===== config.mk =====
export PLATFORM = ihp-sg13g2
export DESIGN_NAME = mem_arbiter
export DESIGN_NICKNAME = d
export VERILOG_FILES = /design/src/rtl/mem_arbiter_pkg.sv /design/src/rtl/arb_streak_counter.sv /design/src/rtl/mem_arbiter.sv
export SDC_FILE = /design/constraint.sdc
export NUM_CORES = 1
export LEC_CHECK = 0
export BUFFER_PORTS_ARGS = -buffer_cell sg13g2_buf_2
export CORE_MARGIN = 20
export CORE_UTILIZATION = 35
export CTS_BUF_LIST = sg13g2_buf_8 sg13g2_buf_16
export CTS_CLUSTER_SIZE = 4
export DETAILED_ROUTE_END_ITERATION = 8
export PLACE_DENSITY_LB_ADDON = 0.2
export SLEW_MARGIN = 20
export SYNTH_ARGS = -nofsm -noshare
export SYNTH_HDL_FRONTEND = slang
export SYNTH_SLANG_ARGS = --single-unit
export TNS_END_PERCENT = 10

===== constraint.sdc =====
create_clock -name clk -period 1.34 [get_ports clk]
set_input_delay 0.268 -clock clk [delete_from_list [all_inputs] [get_ports clk]]
set_output_delay 0.268 -clock clk [all_outputs]
set_load 0.05 [all_outputs]

===== src/rtl/mem_arbiter_pkg.sv =====
// Shared types and widths for the instruction/data memory arbiter.
// Holds the FSM state encoding used by mem_arbiter.
package mem_arbiter_pkg;

  localparam int MEM_W_ADDR = 32;
  localparam int MEM_W_DATA = 32;

  typedef enum logic [1:0] {
    ST_IDLE = 2'd0,
    ST_BUSY = 2'd1,
    ST_DONE = 2'd2
  } state_t;

endpackage


===== src/rtl/arb_streak_counter.sv =====
// Tracks consecutive data grants made while a fetch waits and decides
// which requester wins the next grant, so a fetch is never starved.
module arb_streak_counter #(
  parameter int MAX_DM_STREAK = 4
) (
  input  logic clk,
  input  logic rst_n,
  input  logic if_req,
  input  logic dm_req,
  input  logic grant_en,
  output logic grant_dm
);

  localparam logic [2:0] STREAK_MAX = 3'(MAX_DM_STREAK);

  logic [2:0] streak;

  assign grant_dm = dm_req & ~(if_req & (streak == STREAK_MAX));

  // Only a data grant made under fetch pressure extends the streak.
  always_ff @(posedge clk or negedge rst_n) begin
    if (!rst_n) begin
      streak <= 3'd0;
    end else if (grant_en) begin
      if (grant_dm && if_req) begin
        if (streak != 3'd7) streak <= streak + 3'd1;
      end else begin
        streak <= 3'd0;
      end
    end
  end

endmodule


===== src/rtl/mem_arbiter.sv =====
// Arbitrates fetch and data accesses onto one single-port memory with a
// three-state handshake FSM; data has priority, bounded by a streak limit.
module mem_arbiter
  import mem_arbiter_pkg::*;
#(
  parameter int MAX_DM_STREAK = 4
) (
  input  logic        clk,
  input  logic        rst_n,
  input  logic        if_req,
  input  logic [31:0] if_addr,
  output logic [31:0] if_rdata,
  output logic        if_ready,
  input  logic        dm_req,
  input  logic        dm_we,
  input  logic [31:0] dm_addr,
  input  logic [31:0] dm_wdata,
  output logic [31:0] dm_rdata,
  output logic        dm_ready,
  output logic        mem_req,
  output logic        mem_we,
  output logic [31:0] mem_addr,
  output logic [31:0] mem_wdata,
  input  logic [31:0] mem_rdata,
  input  logic        mem_ack,
  output logic        stall,
  output logic        err_ack
);

  state_t state, state_nxt;
  logic   grant_en;
  logic   grant_dm;
  logic   sel_dm;

  arb_streak_counter #(
    .MAX_DM_STREAK(MAX_DM_STREAK)
  ) u_streak (
    .clk      (clk),
    .rst_n    (rst_n),
    .if_req   (if_req),
    .dm_req   (dm_req),
    .grant_en (grant_en),
    .grant_dm (grant_dm)
  );

  assign stall = (if_req & ~if_ready) | (dm_req & ~dm_ready);

  always_comb begin
    state_nxt = state;
    grant_en  = 1'b0;
    case (state)
      ST_IDLE: begin
        if (if_req || dm_req) begin
          grant_en  = 1'b1;
          state_nxt = ST_BUSY;
        end
      end
      ST_BUSY: if (mem_ack) state_nxt = ST_DONE;
      ST_DONE: state_nxt = ST_IDLE;
      default: state_nxt = ST_IDLE;
    endcase
  end

  always_ff @(posedge clk or negedge rst_n) begin
    if (!rst_n) state <= ST_IDLE;
    else        state <= state_nxt;
  end

  // Memory command is latched at grant and held untouched until the ack.
  always_ff @(posedge clk or negedge rst_n) begin
    if (!rst_n) begin
      mem_req   <= 1'b0;
      mem_we    <= 1'b0;
      mem_addr  <= '0;
      mem_wdata <= '0;
      sel_dm    <= 1'b0;
      if_rdata  <= '0;
      dm_rdata  <= '0;
      if_ready  <= 1'b0;
      dm_ready  <= 1'b0;
      err_ack   <= 1'b0;
    end else begin
      if_ready <= 1'b0;
      dm_ready <= 1'b0;
      if (grant_en) begin
        mem_req   <= 1'b1;
        sel_dm    <= grant_dm;
        mem_we    <= grant_dm & dm_we;
        mem_addr  <= grant_dm ? dm_addr : if_addr;
        mem_wdata <= grant_dm ? dm_wdata : '0;
      end
      if (state == ST_BUSY && mem_ack) begin
        mem_req <= 1'b0;
        if (sel_dm) begin
          dm_rdata <= mem_rdata;
          dm_ready <= 1'b1;
        end else begin
          if_rdata <= mem_rdata;
          if_ready <= 1'b1;
        end
      end
      if (mem_ack && state != ST_BUSY) err_ack <= 1'b1;
    end
  end

endmodule

==> results of run 1 <==
[cells by family (layout without fill, tap and decap cells)]
logic type             count (synthesis)  count (layout)  share of synthesized area [%]
AO/OA/AOI/OAI                        109             109                          9.806
buffers and inverters                104             476                          10.19
flip-flops                           139             139                          62.77
multiplexers                          64              64                          10.75
AND/OR/NAND/NOR                       84              84                          6.489
[per-layer routing]
metal	global-route usage, %	vias to the layer above
Metal3	13.09	43
Metal5	0	-
Metal4	0	0
Metal1	-	2535
Metal2	17.59	2173
[worst max path at each step]
| stage | depth (start not counted) | from | endpoint | slack [ns] |
|---|---|---|---|---|
| floorplan | 1 | dm_ready | stall | 0.34 |
| global placement | 7 | if_req | mem_wdata[16] | 0.03 |
| detailed placement | 7 | if_req | u_streak.streak[0] | -0.005 |
| CTS | 6 | state[1] | u_streak.streak[0] | 0.09 |
| global route | 6 | state[1] | u_streak.streak[0] | 0.08 |
| finish | 3 | if_ready | stall | 0.21 |
[sequential cells by signal, summed over array words and instances (netlist names), 2 cells and up]
signal	flops
state	2
mem_wdata	32
mem_addr	32
dm_rdata	32
u_streak.streak	3
if_rdata	32
[stage by stage]
stage	TNS [ns]	setup WS (ns)	hold slack, ns	instances	util [%]
after floorplan	0	0.3384	0.2820	500	-
after global placement	0	0.02712	0.2840	810	44.80
after detailed placement	-0.004954	-0.004954	0.2872	812	44.85
after CTS	0	0.08660	0.04613	872	50.09
after global routing	0	0.07773	0.04059	872	50.10
final	0	0.2096	0.07098	872	50.10
[repair_timing]
item                                   CTS  global route
hold buffers                             0             0
gates resized for setup                  0             1
setup endpoints to repair                0             2
endpoints found under the hold margin    0             0
[power by group through the flow]
| stage | combinational [W] | clock (W) | sequential (W) |
|---|---|---|---|
| floorplan | 0.00217 | 0 | 0.0120 |
| global placement | 0.00728 | 0 | 0.00905 |
| detailed placement | 0.00737 | 0 | 0.00906 |
| CTS | 0.00736 | 0.00508 | 0.00906 |
| global route | 0.00773 | 0.00529 | 0.00920 |
| finish | 0.00728 | 0.00500 | 0.00903 |
[worst max-delay path: stages (launching register included)]
cell	delay, ns
dfrbpq_1	0.18
nand2b_1	0.08
o21ai_1	0.06
buf_2	0.18
[cell usage in the layout, fill, tap and decap left out, drive strengths merged]
master / n
a21o: 3
a21oi: 35
a22oi: 33
and2: 2
buf: 396
dfrbpq: 139
inv: 80
mux2: 64
nand2: 36
nand2b: 3
nand3: 36
nand4: 1
nor2: 4
nor2b: 2
o21ai: 38
[area by class of cell]
cell class | count | area share [%]
flip-flops and latches | 139 | 45.49
multi-input cells | 257 | 19.63
clock buffers | 49 | 10.05
repair buffers | 347 | 21.89
clock inverters | 11 | 0.4000
inverters | 69 | 2.545
==> run summary, run 1 <==
Routed WL per cell -> 30.39 µm
Fmax -> 0.8846 GHz
Root Buffer -> buf_8
N_taps -> 0
Status -> finished with violations
H-tree levels -> 5
Routed length on Metal2 -> 13500 µm
Synthesized instance count -> 500
Final wirelength -> 26500 µm
Layout cell share with drive strength beyond 1 -> 41.06%
Worst slew margin -> 88.92%
Clock buffer count from CTS -> 49
RSZ-0062 raised after global routing -> no
Top cells by count, synth -> 139 x dfrbpq_1, 68 x inv_1, 61 x mux2_1
Top_reg_cell synth -> dfrbpq_1
Routed Antenna Nets -> 0
Cell Area, Placed -> 13400 µm²
Leakage power -> 1051 nW
Core box area -> 29880 µm²
Via Count -> 4751
Die ar. -> 46690 µm²
DR pass1 iterations -> 4
Top sig layer -> Metal4
Worst flop-to-flop path endpoint -> mem_wdata[8]
Via/cell ratio -> 5.448
Endpoints failing setup -> 0
R2r setup slk -> 0.22 ns
Max-cap violations -> 0
Fin area -> 14970 µm²
WL Metal4 -> 283 µm
Ranking of synthesized cells by area -> dfrbpq_1 63%, mux2_1 10%, inv_1 3.4%, a22oi_1 3.3%, buf_8 3.3%
Yosys warning count -> 1
Clock power share -> 23.5%
Fin crit period -> 1.130 ns
Std cell rows -> 45
Mapped Area -> 10850 µm²
Largest net degree at the start of global routing -> 17
Antenna violations before repair -> 0
Slew @ Worst Pin -> 0.2778 ns
Synth area leader -> dfrbpq_1
Int Pwr -> 0.01431 W
Final Net Count -> 997
Violated checks -> fanout limit
Worst vdd ir -> 11670 µV
Initial Utilization -> 36.31%
Area Overhead vs Synth -> 37.98%
Seq/Total Area, Yosys -> 62.77%
Worst-Skew Late Latency -> 0.36 ns
Register Area -> 6809 µm²
Clock tree sinks -> 139
Number of global-route vias before repair -> 5337
Worst-path clk slew -> 0.03 ns
I/O Pins -> 268
Area of the multi-input gates -> 2939 µm²
Synth top area share -> 62.77%
Post-detail-place hpwl -> 21730 µm
CTS tree -> done
Max-fanout violation count -> 1
Placer Congestion -> 0.6073
GR Util All Layers -> 7.555%
R2R Path Start -> state[1]
Final Hold Vio Count -> 0
Synth unique cells -> 25
Antenna cell count -> 0
Fillcell total -> 1710
Die Wd -> 216.1 µm
WS Path Type -> flip-flop to primary output
Synthesized flop and latch total -> 139
Reg2Reg Depth -> 6
Net Count, Synth -> 634
DR WL Metal3 -> 12710 µm
Final worst-path cycle share -> 84.36%
Clk buf depth -> 3
Sequential share of power -> 42.4%
CP Capture Type -> primary output
Pwr dens -> 1424 nW/µm²
Cell with the most instances after synthesis -> dfrbpq_1
Postcts setup bufs -> 0
Clock skew -> 0.004335 ns
DRC viols -> 0
Critical Path AT -> 0.86 ns
Combinational Power Share -> 34.2%
# port buffers -> 267
Startpoint Class -> flip-flop
Synthesized area per cell -> 21.70 µm²
Min-delay src -> dm_wdata[26]
Die Ht -> 216.1 µm
Hold Crit Class -> primary input to flip-flop
Pins Over Slew Limit -> 0
Net Sw Frac -> 32.90%
Final total power -> 0.02132 W
GRT overflow -> 0
First-pass GRT wire length -> 39930 µm
Starting DRC count in detailed routing -> 196
CP Max Fanout -> 2
Hold depth -> 3
CP Data Required Time -> 1.07 ns
P_sw -> 0.007014 W
Min-Delay Endpoint -> mem_wdata[26]
No activity file was read; power rests on OpenSTA's default activity.
==> inputs of run 2 (changes only) <==
==> constraint.sdc (replaced) <==
create_clock -name clk -period 1.2 [get_ports clk]
set_input_delay 0.24 -clock clk [delete_from_list [all_inputs] [get_ports clk]]
set_output_delay 0.24 -clock clk [all_outputs]
set_load 0.05 [all_outputs]
==> run 2 against run 1 <==
Compared with the run above: the run still ends with fanout limit unresolved; global-route usage is 0.074 points higher; utilization grew 0.83 points; sequential cell count did not move; total power grew 13%; wire length increased by 1.4%; die area unchanged; sequential power grew 12%; non-clock buffer count grew 13; clock skew rose by 0.0019 ns; clock power grew 13%; final area is 1.6% higher; critical path type is now flip-flop to flip-flop; largest cell class unchanged.
==> run summary, run 2 (synthesized netlist as in run 1, its figures left out) <==
Post-detail-place hpwl -> 21740 µm (about the same)
DR pass1 iterations -> 4 (unchanged)
Antenna violations before repair -> 0 (unchanged)
First-pass GRT wire length -> 40590 µm (+1.6%)
Status -> finished with violations
Pwr dens -> 1585 nW/µm² (+11%)
Final Hold Vio Count -> 0 (unchanged)
Max-cap violations -> 0 (unchanged)
Die Wd -> 216.1 µm (unchanged)
Most frequent cells in the layout -> 281 x buf_2, 139 x dfrbpq_1, 79 x inv_1
Post-cts gate resize count -> 0 (unchanged)
Worst-path cell chain -> nor2b_2 -> nand2_2 -> nor2_2 -> buf_1 -> mux2_1
RSZ-0062 raised after global routing -> no
Final worst-path cycle share -> 93.50%
Fillcell total -> 1684 (-1.5%)
DR WL Metal3 -> 12810 µm (+0.77%)
GRT overflow -> 0 (unchanged)
Layout cell share with drive strength beyond 1 -> 41.36% (+0.30 points)
TNS Setup -> 0 ns (unchanged)
Post-Layout Cell Count -> 885 (+1.5%)
Slowest stage delay, CP -> 0.25 ns (+0.07 ns)
Area Overhead vs Synth -> 40.25%
Pins Over Slew Limit -> 0 (unchanged)
R2r setup slk -> 0.08 ns (-0.14 ns)
Routed WL per cell -> 30.37 µm (about the same)
Fin area -> 15220 µm² (+1.6%)
CP Data Required Time -> 1.44 ns (+0.37 ns)
Std cell rows -> 45 (unchanged)
Worst vdd ir -> 11420 µV (-2.1%)
Starting DRC count in detailed routing -> 165 (-16%)
WL Metal4 -> 244 µm (-14%)
Die Ht -> 216.1 µm (unchanged)
WS Path Type -> flip-flop to flip-flop
Final total power -> 0.02412 W (+13%)
Startpoint Class -> flip-flop
Leakage power -> 1041 nW (-0.88%)
Via/cell ratio -> 5.547 (+1.8%)
GR Util All Layers -> 7.629% (+0.074 points)
# port buffers -> 267 (unchanged)
Routed length on Metal2 -> 13820 µm (+2.4%)
Core box area -> 29880 µm² (unchanged)
Endpoints failing setup -> 0 (unchanged)
Worst slew margin -> 90.72% (+1.8 points)
Hold Crit Class -> primary input to flip-flop
Initial Utilization -> 36.31% (unchanged)
DRC viols -> 0 (unchanged)
Fin crit period -> 1.122 ns
Via Count -> 4909 (+3.3%)
Clock skew -> 0.006228 ns (+0.001894 ns)
Root Buffer -> buf_8
Routed Antenna Nets -> 0 (unchanged)
Placer Congestion -> 0.6079 (about the same)
Clock buffer count from CTS -> 49 (unchanged)
Antenna cell count -> 0 (unchanged)
Worst setup margin -> 0.07798 ns (-0.1316 ns)
Inst Count DP -> 825 (+1.6%)
Violated checks -> fanout limit
Clock tree sinks -> 139 (unchanged)
Die ar. -> 46690 µm² (unchanged)
N_taps -> 0 (unchanged)
Commonest non-fill, non-tap cell in the layout -> buf_2
CP Max Fanout -> 8 (+6)
Cell Area, Placed -> 13650 µm² (+1.9%)
Worst-path clk slew -> 0.03 ns (about the same)
Final Net Count -> 1010 (+1.3%)
Cell family with the largest share of critical-path delay -> simple AND/OR/NAND/NOR gates
Number of global-route vias before repair -> 5381 (+0.82%)
CTS tree -> done
Buffer and inverter count on the worst path -> 1 (unchanged)
H-tree levels -> 5 (unchanged)
Fmax -> 0.8912 GHz
Final wirelength -> 26870 µm (+1.4%)
DP Worst Slack -> 0.03137 ns (+0.03632 ns)
CTS Hold Bufs -> 0 (unchanged)
Slowest cell on crit path -> buf_1
I/O Pins -> 268 (unchanged)
Largest net degree at the start of global routing -> 17 (unchanged)
Worst-Skew Late Latency -> 0.36 ns (about the same)
Slew @ Worst Pin -> 0.2326 ns (-0.04511 ns)
CP Capture Type -> flip-flop
Clk buf depth -> 3 (unchanged)
Critical Path AT -> 1.37 ns (+0.51 ns)
Max-fanout violation count -> 1 (unchanged)
Postcts setup bufs -> 0 (unchanged)
## run 2: cell count changes in the layout (fill, tap and decap cells not counted)
cell,change
buf_1,+4
buf_8,+10
nor2b_1,+1
nor2b_2,-1
buf_4,-1
## run 2: worst reg2reg max path: cells and delay by family (launching register included)
kind | cells | stage delay, ns
buffers and inverters | 1 | 0.25
flip-flops | 1 | 0.19
multiplexers | 1 | 0.22
AND/OR/NAND/NOR | 3 | 0.35
## run 2: routing by layer
| layer | up-vias | GRT usage (%) | part of all wire [%] |
|---|---|---|---|
| Metal1 | 2563 | - | - |
| Metal3 | 67 | 13.04 | 48 |
| Metal4 | 0 | 0 | 0.91 |
| Metal2 | 2279 | 17.99 | 51 |
| Metal5 | - | 0 | 0 |
## run 2: power breakdown
group | internal, W | switching, W
registers | 0.00930 | 0.000786
logic | 0.00292 | 0.00549
clock network | 0.00397 | 0.00166
total | 0.0162 | 0.00793
## run 2: worst paths after layout
kind	startpoint	end	cells after the start
worst min register to register	err_ack	err_ack	1
worst min-delay path	dm_wdata[26]	mem_wdata[26]	3
min in group asynchronous	rst_n	dm_rdata[0]	2
worst max-delay path	state[0]	if_rdata[9]	5
worst max register to register	state[0]	if_rdata[9]	5
max in group asynchronous	rst_n	dm_rdata[10]	3
## run 2: layout make-up
class / instances / area [µm²] / area share (%)
inverter: 69 / 381.0 / 2.504
multi-input combinational: 257 / 2936 / 19.29
sequential: 139 / 6809 / 44.75
clock inverter: 11 / 59.88 / 0.3935
timing repair buffer: 360 / 3527 / 23.18
clock buffer: 49 / 1504 / 9.884
## run 2: stage by stage
step,utilization (%),hold WS (ns)
global route,50.92,0.01698
detailed placement,45.69,0.2869
finish,50.92,0.04133
CTS,50.92,0.02070
floorplan,-,0.2820
global placement,45.69,0.2772
==> inputs of run 3 (changes only) <==
--- a/config.mk
+++ b/config.mk
@@ -6,6 +6,7 @@
 export NUM_CORES = 1
 export LEC_CHECK = 0
 export BUFFER_PORTS_ARGS = -buffer_cell sg13g2_buf_2
+export CORE_ASPECT_RATIO = 0.5
 export CORE_MARGIN = 20
 export CORE_UTILIZATION = 35
 export CTS_BUF_LIST = sg13g2_buf_8 sg13g2_buf_16
@@ -15,5 +16,6 @@
 export SLEW_MARGIN = 20
 export SYNTH_ARGS = -nofsm -noshare
 export SYNTH_HDL_FRONTEND = slang
+export SYNTH_HIERARCHICAL = 1
 export SYNTH_SLANG_ARGS = --single-unit
 export TNS_END_PERCENT = 10
==> run 3 against run 2 <==
Compared with the run above: the flow still finishes with violations (fanout limit); die area up 2.1%; first-iteration DRC count down 14%; total power up 1.1%; largest cell class unchanged; largest power group unchanged.
==> run summary, run 3 <==
Synth top area share -> 62.52% (-0.25 points)
Mapped Area -> 10890 µm² (+0.38%)
Violated checks -> fanout limit
Via/cell ratio -> 5.341 (-3.7%)
Commonest non-fill, non-tap cell in the layout -> buf_2
Std cell rows -> 32 (-29%)
Final Hold Vio Count -> 0 (unchanged)
CP Max Fanout -> 8 (unchanged)
Antenna violations before repair -> 0 (unchanged)
Worst setup margin -> 0.08819 ns (+0.01022 ns)
Hold Crit Class -> primary input to flip-flop
RSZ-0062 raised after global routing -> no
Synth area leader -> dfrbpq_1
Slew @ Worst Pin -> 0.2537 ns (+0.02109 ns)
Fillcell total -> 1635 (-2.9%)
Leakage power -> 1063 nW (+2.1%)
Ranking of synthesized cells by area -> dfrbpq_1 63%, mux2_1 26%, and2_1 2.8%, buf_16 2.5%, mux2_2 1.1%
Yosys warning count -> 4 (+3)
Worst-Skew Late Latency -> 0.36 ns (about the same)
Worst-path clk slew -> 0.03 ns (about the same)
Final wirelength -> 25400 µm (-5.5%)
Initial Utilization -> 36.15% (-0.16 points)
Synthesized flop and latch total -> 139 (unchanged)
TNS Setup -> 0 ns (unchanged)
Status -> finished with violations
Sequential share of power -> 41.5% (-0.3 points)
Slowest stage delay, CP -> 0.24 ns (about the same)
Root Buffer -> buf_8
Routed Antenna Nets -> 0 (unchanged)
Slowest cell on crit path -> dfrbpq_1
Pwr dens -> 1587 nW/µm² (+0.13%)
Net Count, Synth -> 524 (-17%)
Clock buffer count from CTS -> 49 (unchanged)
H-tree levels -> 5 (unchanged)
Synth unique cells -> 21 (-16%)
Clock tree sinks -> 139 (unchanged)
Top cells by count, synth -> 157 x mux2_1, 139 x dfrbpq_1, 34 x and2_1
Antenna cell count -> 0 (unchanged)
Pins Over Slew Limit -> 0 (unchanged)
CP Capture Type -> flip-flop
Via Count -> 4070 (-17%)
Endpoints failing setup -> 0 (unchanged)
Synthesized area per cell -> 27.93 µm² (+29%)
Worst-path cell chain -> nand4_1 -> and2_1 -> buf_8 -> buf_2 -> mux2_1 -> mux2_1
Most frequent cells in the layout -> 281 x buf_2, 157 x mux2_1, 139 x dfrbpq_1
R2r setup slk -> 0.09 ns (about the same)
Die Ht -> 164.7 µm (-24%)
I/O Pins -> 268 (unchanged)
Final worst-path cycle share -> 92.65% (-0.85 points)
Starting DRC count in detailed routing -> 142 (-14%)
N_taps -> 0 (unchanged)
Startpoint Class -> flip-flop
Max-cap violations -> 0 (unchanged)
# port buffers -> 267 (unchanged)
Critical Path AT -> 1.35 ns (-0.02 ns)
Clk buf depth -> 3 (unchanged)
Final Net Count -> 887 (-12%)
Cell with the most instances after synthesis -> mux2_1
Core box area -> 30130 µm² (+0.84%)
CTS tree -> done
DRC viols -> 0 (unchanged)
Max-fanout violation count -> 1 (unchanged)
Worst vdd ir -> 13950 µV (+22%)
DR pass1 iterations -> 4 (unchanged)
Synthesized instance count -> 390 (-22%)
Post-cts gate resize count -> 0 (unchanged)
Int Pwr -> 0.01675 W (+3.5%)
Clock power share -> 23.1% (-0.2 points)
Layout cell share with drive strength beyond 1 -> 48.56% (+7.2 points)
Die Wd -> 289.5 µm (+34%)
Seq/Total Area, Yosys -> 62.52% (-0.25 points)
P_sw -> 0.007630 W (-3.8%)
Area Overhead vs Synth -> 41.06%
First-pass GRT wire length -> 36810 µm (-9.3%)
Top_reg_cell synth -> dfrbpq_1
Combinational Power Share -> 35.4% (+0.6 points)
Fmax -> 0.8994 GHz (+0.92%)
Net Sw Frac -> 31.29% (-1.6 points)
CTS Hold Bufs -> 0 (unchanged)
Clock skew -> 0.005723 ns (-0.0005052 ns)
Fin crit period -> 1.112 ns (-0.01022 ns)
Die ar. -> 47690 µm² (+2.1%)
Routed WL per cell -> 33.33 µm (+9.8%)
DP Worst Slack -> 0.02066 ns (-0.01071 ns)
Largest net degree at the start of global routing -> 17 (unchanged)
GRT overflow -> 0 (unchanged)
CP Data Required Time -> 1.44 ns (about the same)
GR Util All Layers -> 6.891% (-0.74 points)
Placer Congestion -> 0.5106 (-16%)
WS Path Type -> flip-flop to flip-flop
Postcts setup bufs -> 0 (unchanged)
CP most frequent cell -> mux2_1
Number of global-route vias before repair -> 4629 (-14%)
Worst slew margin -> 89.88% (-0.84 points)
Post-detail-place hpwl -> 20590 µm (-5.3%)
run 3: cell types whose count changed after synthesis, sizes merged, moves of 32 or more:
| cell | previous run | this run |
|---|---|---|
| and2 | 2 | 34 |
| inv | 69 | 5 |
| nand2 | 36 | 2 |
| a21oi | 35 | 0 |
| o21ai | 38 | 3 |
| mux2 | 64 | 163 |
| nand3 | 36 | 0 |
run 3: worst paths after layout:
kind,start,depth (start not counted),end
worst max-delay path,u_streak/streak[2],6,mem_addr[24]
max in group asynchronous,rst_n,4,mem_wdata[28]
worst min register to register,err_ack,1,err_ack
min in group asynchronous,rst_n,1,mem_wdata[14]
worst min-delay path,mem_rdata[15],2,if_rdata[15]
worst max register to register,u_streak/streak[2],6,mem_addr[24]
run 3: per-layer routing:
metal | up-vias | global-route usage (%) | wire (µm)
Metal4 | 0 | 0 | 195
Metal5 | - | 0 | 0
Metal1 | 2223 | - | -
Metal3 | 22 | 8.485 | 8122
Metal2 | 1825 | 20.75 | 17080
run 3: worst max-delay path: cells and delay by family, from the launching register on:
kind	cells	cell delay [ns]
buffers and inverters	2	0.21
flip-flops	1	0.24
multiplexers	2	0.26
AND/OR/NAND/NOR	2	0.27
run 3: per-stage QoR:
step	cell area, µm²	utilization (%)	instances	hold slack [ns]	total power [W]
global placement	13790	45.77	701	0.2735	0.01889
floorplan	10890	-	390	0.3058	0.01612
CTS	15360	50.99	762	0.04995	0.02464
detailed placement	13800	45.80	702	0.2769	0.01893
finish	15360	50.99	762	0.07554	0.02439
global route	15360	50.99	762	0.05043	0.02533
run 3: area by class of cell:
type	count	area, µm²	area share, %
Sequential cell	139	6809	44.32
Clock inverter	11	59.88	0.3897
Inverter	5	27.22	0.1771
Clock buffer	49	1504	9.790
Multi-Input combinational cell	222	3525	22.95
Timing Repair Buffer	336	3438	22.38
run 3: power groups by stage:
stage	sequential, W	clock (W)	combinational, W
after detailed placement	0.0102	0	0.00875
after global placement	0.0102	0	0.00873
after global routing	0.0103	0.00597	0.00906
final	0.0101	0.00564	0.00863
after floorplan	0.0136	0	0.00256
after CTS	0.0102	0.00573	0.00875
run 3: logic make-up (layout without fill, tap and decap cells):
| group | Yosys count | after routing | share of synthesized area [%] |
|---|---|---|---|
| mux | 163 | 163 | 27.25 |
| simple gates | 51 | 51 | 4.315 |
| compound gates | 8 | 8 | 0.7989 |
| buf+inv | 29 | 401 | 5.114 |
| flops | 139 | 139 | 62.52 |
